<file path="src/rtl/ring_pkg.sv">
//------------------------------------------------------------------------------
// ring_pkg: shared types and constants for the LED ring sequencer.
// Revision: 1.0
//------------------------------------------------------------------------------
`default_nettype none

package ring_pkg;

  localparam int NBITS_RING = 4;
  localparam logic [NBITS_RING-1:0] RING_INIT = 4'b0001;

  typedef enum logic [1:0] {
    ST_IDLE = 2'd0,
    ST_RUN  = 2'd1,
    ST_HOLD = 2'd2,
    ST_DONE = 2'd3
  } state_t;

  function automatic logic is_onehot(input logic [NBITS_RING-1:0] v);
    return (v != '0) && ((v & (v - 1'b1)) == '0);
  endfunction

endpackage

`default_nettype wire

</file>
<file path="src/rtl/ring_sequencer_if.sv">
//------------------------------------------------------------------------------
// ring_sequencer_if: control inputs and status outputs of the ring sequencer.
// Revision: 1.0
//------------------------------------------------------------------------------
`default_nettype none

interface ring_sequencer_if #(
  parameter int NBITS_STEPS = 8,
  parameter int NBITS_PRESC = 8
);
  import ring_pkg::*;

  logic                   start;
  logic                   stop;
  logic                   pause;
  logic                   dir;
  logic [NBITS_STEPS-1:0] steps;
  logic [NBITS_PRESC-1:0] presc;
  logic [NBITS_RING-1:0]  ring;
  logic                   busy;
  logic                   done;
  logic [1:0]             state;

  modport master (
    output start, stop, pause, dir, steps, presc,
    input  ring, busy, done, state
  );

  modport slave (
    input  start, stop, pause, dir, steps, presc,
    output ring, busy, done, state
  );

endinterface

`default_nettype wire

</file>
<file path="src/rtl/ring_sequencer_tick_gen.sv">
//------------------------------------------------------------------------------
// tick_gen: step-rate prescaler; o_tick fires when the count reaches i_load.
// Revision: 1.0
//------------------------------------------------------------------------------
`default_nettype none

module tick_gen #(
  parameter int NBITS_PRESC = 8
) (
  input  logic                   clk_2,
  input  logic                   reset,
  input  logic                   i_en,
  input  logic                   i_clr,
  input  logic [NBITS_PRESC-1:0] i_load,
  output logic                   o_tick
);

  logic [NBITS_PRESC-1:0] r_pcnt;

  assign o_tick = i_en && (r_pcnt == i_load);

  // Count is frozen whenever i_en is low, so a pause resumes mid-period.
  always_ff @(posedge clk_2) begin
    if (reset || i_clr) begin
      r_pcnt <= '0;
    end else if (i_en) begin
      r_pcnt <= o_tick ? '0 : r_pcnt + 1'b1;
    end
  end

endmodule

`default_nettype wire

</file>
<file path="src/rtl/ring_sequencer.sv">
//------------------------------------------------------------------------------
// ring_sequencer: FSM that steps a one-hot LED ring, counted or continuous.
// Revision: 1.0
//------------------------------------------------------------------------------
`default_nettype none

module ring_sequencer
  import ring_pkg::*;
#(
  parameter int NBITS_STEPS = 8,
  parameter int NBITS_PRESC = 8
) (
  input  logic             clk_2,
  input  logic             reset,
  ring_sequencer_if.slave  bus
);

  state_t                 r_state,     w_state_nxt;
  logic [NBITS_RING-1:0]  r_ring,      w_ring_nxt;
  logic [NBITS_STEPS-1:0] r_remaining, w_rem_nxt;
  logic                   r_counted,   w_counted_nxt;
  logic [NBITS_PRESC-1:0] r_presc_q,   w_presc_nxt;
  logic                   r_busy;
  logic                   r_done;
  logic                   w_en;
  logic                   w_clr;
  logic                   w_tick;
  logic [NBITS_RING-1:0]  w_ring_step;

  // HOLD also counts on its release edge so a pause adds exactly its length.
  assign w_en  = ((r_state == ST_RUN) || (r_state == ST_HOLD)) && !bus.stop && !bus.pause;
  assign w_clr = (r_state == ST_IDLE) && bus.start && !bus.stop;

  tick_gen #(
    .NBITS_PRESC (NBITS_PRESC)
  ) u_tick_gen (
    .clk_2  (clk_2),
    .reset  (reset),
    .i_en   (w_en),
    .i_clr  (w_clr),
    .i_load (r_presc_q),
    .o_tick (w_tick)
  );

  always_comb begin
    w_ring_step = RING_INIT;
    if (is_onehot(r_ring)) begin
      w_ring_step = bus.dir ? {r_ring[0], r_ring[NBITS_RING-1:1]}
                            : {r_ring[NBITS_RING-2:0], r_ring[NBITS_RING-1]};
    end
  end

  always_comb begin
    w_state_nxt   = r_state;
    w_ring_nxt    = r_ring;
    w_rem_nxt     = r_remaining;
    w_counted_nxt = r_counted;
    w_presc_nxt   = r_presc_q;
    case (r_state)
      ST_IDLE: begin
        if (bus.stop) begin
          w_ring_nxt = '0;
        end else if (bus.start) begin
          w_state_nxt   = ST_RUN;
          w_ring_nxt    = RING_INIT;
          w_rem_nxt     = bus.steps;
          w_counted_nxt = (bus.steps != '0);
          w_presc_nxt   = bus.presc;
        end
      end
      ST_RUN, ST_HOLD: begin
        if (bus.stop) begin
          w_state_nxt = ST_IDLE;
          w_ring_nxt  = '0;
        end else if (bus.pause) begin
          w_state_nxt = ST_HOLD;
        end else begin
          w_state_nxt = ST_RUN;
          if (w_tick) begin
            w_ring_nxt = w_ring_step;
            if (r_counted) begin
              w_rem_nxt = r_remaining - 1'b1;
              if (r_remaining == NBITS_STEPS'(1)) begin
                w_state_nxt = ST_DONE;
              end
            end
          end
        end
      end
      ST_DONE: begin
        w_state_nxt = ST_IDLE;
        if (bus.stop) begin
          w_ring_nxt = '0;
        end
      end
      default: begin
        w_state_nxt = ST_IDLE;
      end
    endcase
  end

  always_ff @(posedge clk_2) begin
    if (reset) begin
      r_state     <= ST_IDLE;
      r_ring      <= '0;
      r_remaining <= '0;
      r_counted   <= 1'b0;
      r_presc_q   <= '0;
      r_busy      <= 1'b0;
      r_done      <= 1'b0;
    end else begin
      r_state     <= w_state_nxt;
      r_ring      <= w_ring_nxt;
      r_remaining <= w_rem_nxt;
      r_counted   <= w_counted_nxt;
      r_presc_q   <= w_presc_nxt;
      r_busy      <= (w_state_nxt == ST_RUN) || (w_state_nxt == ST_HOLD);
      r_done      <= (w_state_nxt == ST_DONE);
    end
  end

  assign bus.ring  = r_ring;
  assign bus.busy  = r_busy;
  assign bus.done  = r_done;
  assign bus.state = r_state;

endmodule

`default_nettype wire

</file>
<file path="src/flat_wrapper.sv">
// flat-port wrapper written by rule: the top's interface ports become plain ports
module ring_sequencer_flat import ring_pkg::*;
#(
  parameter int NBITS_STEPS = 8,
  parameter int NBITS_PRESC = 8
)
  (clk_2, reset, bus_start, bus_stop, bus_pause, bus_dir, bus_steps, bus_presc, bus_ring, bus_busy, bus_done, bus_state);
  ring_sequencer_if #(.NBITS_STEPS(NBITS_STEPS), .NBITS_PRESC(NBITS_PRESC)) bus_i ();
  input  logic clk_2;
  input  logic reset;
  input wire logic [$bits(bus_i.start)-1:0] bus_start;
  input wire logic [$bits(bus_i.stop)-1:0] bus_stop;
  input wire logic [$bits(bus_i.pause)-1:0] bus_pause;
  input wire logic [$bits(bus_i.dir)-1:0] bus_dir;
  input wire logic [$bits(bus_i.steps)-1:0] bus_steps;
  input wire logic [$bits(bus_i.presc)-1:0] bus_presc;
  output wire logic [$bits(bus_i.ring)-1:0] bus_ring;
  output wire logic [$bits(bus_i.busy)-1:0] bus_busy;
  output wire logic [$bits(bus_i.done)-1:0] bus_done;
  output wire logic [$bits(bus_i.state)-1:0] bus_state;
  assign bus_i.start = bus_start;
  assign bus_i.stop = bus_stop;
  assign bus_i.pause = bus_pause;
  assign bus_i.dir = bus_dir;
  assign bus_i.steps = bus_steps;
  assign bus_i.presc = bus_presc;
  assign bus_ring = bus_i.ring;
  assign bus_busy = bus_i.busy;
  assign bus_done = bus_i.done;
  assign bus_state = bus_i.state;
  ring_sequencer #(.NBITS_STEPS(NBITS_STEPS), .NBITS_PRESC(NBITS_PRESC)) u_core (.clk_2(clk_2), .reset(reset), .bus(bus_i));
endmodule
</file>
<file path="config.mk">
export PLATFORM = asap7
export DESIGN_NAME = ring_sequencer_flat
export DESIGN_NICKNAME = d
export VERILOG_FILES = /design/src/rtl/ring_pkg.sv /design/src/rtl/ring_sequencer_if.sv /design/src/rtl/ring_sequencer_tick_gen.sv /design/src/rtl/ring_sequencer.sv /design/src/flat_wrapper.sv
export SDC_FILE = /design/constraint.sdc
export NUM_CORES = 1
export LEC_CHECK = 0
export BUFFER_PORTS_ARGS = -buffer_cell BUFx2_ASAP7_75t_R
export CAP_MARGIN = 20
export CORE_MARGIN = 1.5
export CORE_UTILIZATION = 63
export CORNER = TC
export DETAILED_ROUTE_END_ITERATION = 7
export PLACE_DENSITY = 0.9
export SYNTH_ARGS = -nofsm -noshare
export SYNTH_HDL_FRONTEND = slang
export SYNTH_SLANG_ARGS = --single-unit
</file>
<file path="constraint.sdc">
# times in ps, capacitances in fF
create_clock -name clk_2 -period 615 [get_ports clk_2]
set_input_delay 30.75 -clock clk_2 [delete_from_list [all_inputs] [get_ports clk_2]]
set_output_delay 30.75 -clock clk_2 [all_outputs]
set_load 2 [all_outputs]
</file>
### Word level (Yosys, flattened, before mapping)

Cells that the tools add are included.

| word-level totals | value |
|---|---|
| register bits | 33 |
| input bits | 22 |
| output and inout bits | 8 |
| logic and storage cells | 76 |

| cells by class | value |
|---|---|
| add/subtract/negate cells | 3 |
| eq/ne operators | 18 |
| mux-type cells | 25 |
| bitwise operators | 2 |
| reduce and logical (&&, ||, !) cells | 20 |

Operators by type and width:

| operator | count |
|---|---|
| $mux W8 | 7 |
| $mux W4 | 8 |
| $pmux W8 S2 | 1 |
| $mux W2 | 7 |
| $ne A2 B2 Y1 const B | 6 |
| $pmux W4 S3 | 1 |
| $ne A3 B3 Y1 const B | 3 |
| $add A8 B1 Y8 const B | 1 |
| $eq A2 B2 Y1 const B | 4 |
| $eq A8 B1 Y1 const B | 1 |
| $eq A8 B8 Y1 | 1 |
| $reduce_bool A8 Y1 | 1 |
| $sub A8 B1 Y8 const B | 1 |
| $reduce_and A7 Y1 | 1 |
| $logic_and A1 B1 Y1 | 6 |
| $pmux W2 S3 | 1 |
| $and A4 B4 Y4 | 1 |
| $eq A2 B1 Y1 const B | 2 |
| $logic_not A4 Y1 | 1 |
| $reduce_and A4 Y1 | 1 |
| $reduce_bool A4 Y1 | 1 |
| $sub A4 B1 Y4 const B | 1 |
| $logic_or A1 B1 Y1 | 3 |
| $reduce_and A3 Y1 | 1 |
| 6 further kinds | 7 |

### Depth between registers and ports, before layout

Gate-level depths: netlist of the first run.

| logic depth | value |
|---|---|
| depth in word-level cells | 11 |
| gate-level depth with buffers | 7 |
| gate-level depth less buffers | 5 |

### Cells and area by module

From an unflattened synthesis of the first run, not the netlist that was laid out.

| unflattened totals | value |
|---|---|
| cell total of the unflattened synthesis | 214 |
| area, all modules | 27.789 um^2 |

By module, submodules not included:

| module | instances | cells each | area an instance (um^2) | sequential area each (um^2) |
|---|---|---|---|---|
| ring_sequencer | 1 | 165 | 20.674 | 7.290 |
| tick_gen | 1 | 49 | 7.115 | 2.333 |

### Worst setup path after synthesis of the first run

OpenSTA, ideal clock, no wires.

| timing path | value |
|---|---|
| path type | register to register |
| start | register u_core.r_state[1], in the netlist u_core.bus.state[1] |
| end | register u_core.u_tick_gen.r_pcnt[6] |
| library setup time | 15.7 ps |
| data arrival time | 296.9 ps |
| required time | 599.3 ps |
| path slack | 302.4 ps |
| stages on the path, launching flop included | 6 |
| path buffers | 0 |
| period minus slack after synthesis | 312.6 ps |
| cell sequence | DFFHQNx1 > XNOR2x1 > OR5x1 > OR5x1 > XOR2x2 > AND2x4 |

| on the way | value |
|---|---|
| cells in the longest elaborated chain, start to end | 6 |
| elaborated cells on any way between the ends | 11 |
| those cells by class | 2 x eq/ne; 1 x mux; 8 x reduce/logical |

Ends and longest elaborated chain:

| element | RTL line | source |
|---|---|---|
| start: declaration | ring_sequencer.sv:18 | `state_t r_state, w_state_nxt;` |
| start signal: assignment | ring_sequencer.sv:112 | `r_state <= w_state_nxt;` |
| $eq A2 B1 Y1 or $eq A2 B2 Y1 (tied branches) | ring_sequencer.sv:31 | `assign w_en = ((r_state == ST_RUN) \|\| (r_state == ST_HOLD)) && !bus.stop && !bus.pause;` |
| $logic_or A1 B1 Y1 | ring_sequencer.sv:31 |  |
| $logic_and A1 B1 Y1 (2 in series) | ring_sequencer.sv:31 |  |
| $logic_and A1 B1 Y1 | ring_sequencer_tick_gen.sv:20 | `assign o_tick = i_en && (r_pcnt == i_load);` |
| $mux W8 | ring_sequencer_tick_gen.sv:27 | `r_pcnt <= o_tick ? '0 : r_pcnt + 1'b1;` |
| end signal: assignment | ring_sequencer_tick_gen.sv:27 |  |
| end: declaration | ring_sequencer_tick_gen.sv:18 | `logic [NBITS_PRESC-1:0] r_pcnt;` |

Several ways; a longest one is shown, not always the timed one.
A chain may end at the register's enable or synchronous reset.

### Worst setup path in the final report of the first run

| timing path | value |
|---|---|
| start | register u_core.r_state[1], in the netlist u_core.bus.state[1] |
| end | register u_core.r_remaining[6] |

| on the way | value |
|---|---|
| cells in the longest elaborated chain, start to end | 7 |
| elaborated cells on any way between the ends | 17 |
| those cells by class | 8 x eq/ne; 1 x mux; 8 x reduce/logical |

Ends and longest elaborated chain:

| element | RTL line | source |
|---|---|---|
| $eq A2 B1 Y1 or $eq A2 B2 Y1 (tied branches) | ring_sequencer.sv:31, ring_sequencer.sv:59 |  |
| $logic_or A1 B1 Y1 | ring_sequencer.sv:31 |  |
| $logic_and A1 B1 Y1 (2 in series) | ring_sequencer.sv:31 |  |
| $logic_and A1 B1 Y1 | ring_sequencer_tick_gen.sv:20 |  |
| $ne A2 B2 Y1 (no line) | - |  |
| $reduce_and A7 Y1 (no line) | - |  |
| end signal: assignment | ring_sequencer.sv:114 | `r_remaining <= w_rem_nxt;` |
| end: declaration | ring_sequencer.sv:20 | `logic [NBITS_STEPS-1:0] r_remaining, w_rem_nxt;` |

Several ways; a longest one is shown, not always the timed one.

==> reports/results.ini, run 1 <==
[critical_path]
criticalPathCategory = reg2reg
critPathMaxFanout = 23
crit_required_ps = 655
critPathCaptureType = flop
worstSetupStartpointType = flop
arrival_ps = 409

[global_route]
grt_pass1_wl_um = 873
first_global_vias = 2020
grt_overflow = 0
grtUsageTotal_pct = 6.646
grt_max_degree = 24

[clock_tree]
clk_pin_slew_worst_paths_ps = 33
clkLatencyLatePin_ps = 52
cts_setup_buffers = 0
clkSinkCount = 33
post_cts_resized = 0
postCtsHoldBufs = 0
cts_tree = done
clock_tree.buffer_depth = 2
cts_root_buffer = BUFx2
htree_levels = 2
numCtsBuffers = 5

[final_layout]
fin_util_pct = 72.47
final_nets = 274
fillers = 246
antenna_cells = 0
finalInstanceArea_um2 = 33.55
area_growth_pct = 11.65
drive_gt1_share_pct = 36.76

[detailed_routing]
ant_nets = 0
vias = 2102
via_per_inst = 6.937
routedWlPerCell_um = 1.723
drt_first_pass_iters = 3
wirelength_um = 522
drt_iter0_drc = 31
route.detailed.drc = 0

[timing]
tightestPinTransition_ps = 193.8
min_period_ps = 369.4
hold_viol = 0
period_share_pct = 60.07
clock_skew_ps = 5.066
setup_viol = 0
fmax_mhz = 2707
rsz0062_at_grt = no
slew_headroom_pct = 39.44
drv_slew = 0
fin_setup_tns_ps = 0

[status]
status = finished clean

[synth]
yosysUniqueCellTypes = 31
yosysSeqAreaShare_pct = 32.02
yosysWarnings = 1
avgSynthCellArea_um2 = 0.1318
mappedNetlistArea_um2 = 30.05
ys_seq_elements = 33
synthesis.nets = 250
postSynthCellCount = 228

[place]
hpwlAfterDp_um = 400.8
io_buffers = 29
placed_cell_area_um2 = 32.75
gp_congestion = 0.5439

[power]
irDropWorstVdd_mv = 1.265
p_per_area_mw_per_mm2 = 4394
cellLeakagePower_nw = 28.08

[floorplan]
ios = 30
core_um2 = 46.29
die_h_um = 9.906
num_rows = 25
start_util_pct = 64.91
die_w_um = 9.906
dieArea_um2 = 98.13

[min_path]
hold_path_class = in2reg

[run]
drv_cap = 0

[state kept, by name (all words and copies together) (netlist names)]
register and cells:
u_core.r_presc_q 8, u_core.r_remaining 8, u_core.u_tick_gen.r_pcnt 8, u_core.bus.ring 4, u_core.bus.state 2, u_core.bus.busy 1
u_core.bus.done 1, u_core.r_counted 1
[cell type report]
cell class	instances	area, µm²	share of cell area, %
multi-input cells	169	18.94	56.45
clock buffers	8	0.8019	2.390
flip-flops and latches	33	9.623	28.68
well taps	50	1.458	4.346
inverters	14	0.6124	1.825
repair buffers	29	2.114	6.302
[cell usage after synthesis]
master,instances,area (µm²)
OR5x1,5,0.5832
AND4x1,6,0.6124
AOI22x1,1,0.1458
NAND2x1,20,1.750
AND2x4,1,0.1458
OA31x2,1,0.2187
OR4x1,2,0.2041
AND5x1,5,0.5832
NOR2x1,12,1.050
AO211x2,1,0.2333
AO31x2,1,0.2333
DFFHQNx1,33,9.623
AND3x2,1,0.1021
OAI21x1,5,0.5832
OR3x1,7,0.6124
XNOR2x2,10,1.604
OA211x2,10,1.166
INVx1,14,0.6124
AOI211x1,8,1.400
AO22x1,2,0.2624
AO21x1,19,1.662
OA21x2,1,0.1021
OA22x2,1,0.1458
AOI21x1,1,0.1166
XNOR2x1,1,0.1750
OR2x2,5,0.4374
BUFx2,12,0.8748
XOR2x2,14,2.245
AND3x1,18,1.575
AO32x1,1,0.1166
AND2x2,10,0.8748
[per-layer routing]
layer,track usage (%),wire length (µm),vias up
M1,-,-,854
M2,13.55,202,1122
M3,14.12,262,102
M4,2.136,34,24
M5,2.298,23,0
M6,0,0,0
M7,0,0,-
[path summary, 6_finish.rpt]
check | slack, ps | cells after the start | endpoint | start
min reg2reg | 67 | 1 | u_core.r_remaining[4] | u_core.r_remaining[4]
max reg2reg | 246 | 5 | u_core.r_remaining[6] | u_core.bus.state[1]
min | 6 | 2 | u_core.r_presc_q[0] | bus_presc[0]
max | 246 | 5 | u_core.r_remaining[6] | u_core.bus.state[1]
[cells in the final DEF (no fill, tap or decap)]
cell type / count
AOI21x1: 1
OR2x2: 5
INVx1: 14
XNOR2x2: 10
OAI21x1: 5
NAND2x1: 20
AOI22x1: 1
AOI211x1: 8
AO32x1: 1
AND3x2: 1
AND5x1: 5
AND3x1: 18
AND2x4: 1
OA22x2: 1
AO21x1: 19
BUFx4f: 2
BUFx10: 1
XOR2x2: 14
AND4x1: 6
AND2x2: 10
OR4x1: 2
AO22x1: 2
AO211x2: 1
OA31x2: 1
XNOR2x1: 1
OA211x2: 10
OA21x2: 1
OR3x1: 7
AO31x2: 1
BUFx2: 34
OR5x1: 5
DFFHQNx1: 33
NOR2x1: 12
[logic make-up (layout without fill, tap and decap cells)]
group | count (synthesis) | count (layout) | synth area share [%]
compound gates | 52 | 52 | 21.25
xor+xnor | 25 | 25 | 13.39
buf+inv | 26 | 51 | 4.949
flops | 33 | 33 | 32.02
simple gates | 92 | 92 | 28.38
[per-stage QoR]
stage | hold WS [ps] | worst slack (ps) | total power [mW] | std cells
2_1_floorplan | 41.60 | 302.4 | 0.1022 | 228
3_3_place_gp | 64.36 | 249.3 | 0.1070 | 295
3_5_place_dp | 64.94 | 246.5 | 0.1072 | 295
4_1_cts | 4.958 | 244.4 | 0.1472 | 303
5_1_grt | 3.317 | 229.6 | 0.1506 | 303
6_report | 5.660 | 245.6 | 0.1474 | 303
[worst max-delay path: stages, from the launching register on]
cell	delay [ps]
DFFHQNx1	78
NAND2x1	34
OR3x1	99
AOI22x1	54
NAND2x1	52
OA211x2	39
[where the power goes]
part	switching [mW]	internal, mW
Clock	0.0217	0.0209
Combinational	0.0151	0.0182
Sequential	0.00430	0.0671
Total	0.0411	0.106
(Power assumes the default switching activity.)
==> run 2: changes to the inputs <==
Settings changed: CORE_UTILIZATION 63 to 52, PLACE_DENSITY 0.9 to 0.8.
Clock period 615 ps to 315 ps, I/O delays scaled along.
==> reports/results.ini, run 2 (same netlist as run 1, synthesis figures left out) <==
[critical_path]
critPathMaxFanout = 5
critPathCaptureType = flop
arrival_ps = 342
worstSetupStartpointType = flop
criticalPathCategory = reg2reg
crit_required_ps = 356

[clock_tree]
clkSinkCount = 33
clock_tree.buffer_depth = 2
clkLatencyLatePin_ps = 52
cts_setup_buffers = 0
htree_levels = 2
clk_pin_slew_worst_paths_ps = 32
cts_tree = done
numCtsBuffers = 5
cts_root_buffer = BUFx2

[power]
irDropWorstVdd_mv = 1.990
comb_power_share_pct = 23.9
power.share.switching_pct = 27.42
power_switching_mw = 0.08150
seq_power_share_pct = 46.5
cellLeakagePower_nw = 30.97
pwr-share-clk_pct = 29.7
p_int_mw = 0.2157
p_per_area_mw_per_mm2 = 8363

[final_layout]
ff_latch_area_um2 = 9.623
layout_commonest_cell = BUFx2
reg_top3 = u_core.r_presc_q (8), u_core.r_remaining (8), u_core.u_tick_gen.r_pcnt (8)
mostFrequentLayoutCells = BUFx2, DFFHQNx1, AO21x1, NAND2x1, AND3x1
fillers = 310
post_layout_nonfiller_instances = 329
antenna_cells = 0
drive_gt1_share_pct = 42.18
multi_input_area_um2 = 19.00
final_nets = 296
area_growth_pct = 18.29

[timing]
drv_slew = 0
tightestPinTransition_ps = 73.12
fmax_mhz = 3327
min_period_ps = 300.6
hold_viol = 0
period_share_pct = 95.42
setup_viol = 0
slew_headroom_pct = 77.15
fin_setup_tns_ps = 0
rsz0062_at_grt = no
clock_skew_ps = 4.891

[detailed_routing]
m4_length_um = 41
via_per_inst = 6.450
wl_m2_um = 213
drt_first_pass_iters = 3
ant_nets = 0
route.detailed.drc = 0
maxUsedRoutingLayer = M5
routedWlPerCell_um = 1.711
wl_m3_um = 285
wirelength_um = 563
vias = 2122
drt_iter0_drc = 42

[global_route]
grt_max_degree = 19
grt_pass1_wl_um = 912
grt_overflow = 0
grtUsageTotal_pct = 6.295
first_global_vias = 2050

[place]
gp_congestion = 0.5646
place_inst = 311
hpwlAfterDp_um = 442.2
io_buffers = 29

[floorplan]
core_um2 = 55.11
ios = 30
die_w_um = 10.60
start_util_pct = 54.52
dieArea_um2 = 112.4
num_rows = 27
die_h_um = 10.60

[run]
drv_cap = 0

[status]
status = finished clean

[min_path]
hold_path_class = in2reg

## run 2: cell type report
type                            count  area share [%]
Sequential cell                    33           27.07
Timing Repair Buffer               51           10.95
Clock buffer                        8           2.379
Tap cell                           54           4.430
Inverter                           14           1.723
Multi-Input combinational cell    169           53.45
## run 2: power by group through the flow
| stage | combinational (mW) | sequential (mW) | clock [mW] |
|---|---|---|---|
| 2_1_floorplan | 0.0572 | 0.142 | 0 |
| 3_3_place_gp | 0.0679 | 0.143 | 0 |
| 3_5_place_dp | 0.0684 | 0.144 | 0 |
| 4_1_cts | 0.0707 | 0.138 | 0.0891 |
| 5_1_grt | 0.0743 | 0.139 | 0.0925 |
| 6_report | 0.0710 | 0.138 | 0.0882 |
## run 2: worst paths after layout
kind                                            start               endpoint  slack (ps)  cells past startpoint
worst min register to register  u_core.r_remaining[4]  u_core.r_remaining[4]          68                      1
worst max-delay path              u_core.bus.state[1]        u_core.bus.done          14                      6
worst max register to register    u_core.bus.state[1]        u_core.bus.done          14                      6
worst min-delay path                         bus_stop     u_core.bus.ring[3]           3                      3
## run 2: metal layers
| metal | up-vias | track usage (%) |
|---|---|---|
| M5 | 0 | 2.274 |
| M1 | 898 | - |
| M2 | 1114 | 12.68 |
| M6 | 0 | 0 |
| M7 | - | 0 |
| M4 | 20 | 2.019 |
| M3 | 90 | 13.44 |
## run 2: repair_timing
item                                    4_1_cts  5_1_grt
hold endpoints to repair                     10        0
resized for setup                             0        1
hold buffers                                 10        0
endpoints found under the setup margin        0        2
## run 2: stage by stage
stage	worst slack (ps)	area, µm²	utilization [%]	hold WS [ps]	total power, mW
after global routing	6.504	35.55	64.50	1.286	0.3053
after CTS	5.998	35.49	64.39	0.9747	0.2980
after floorplan	2.353	30.05	-	26.60	0.1995
after global placement	14.75	33.91	61.53	49.39	0.2113
after detailed placement	9.091	33.91	61.53	49.71	0.2120
final	14.42	35.55	64.50	2.856	0.2973
## run 2: worst max-delay path: stages, from the launching register on
cell,delay (ps)
DFFHQNx1,64
BUFx3,30
XOR2x2,36
AND5x1,46
AND3x1,35
AND5x1,52
AND2x2,26
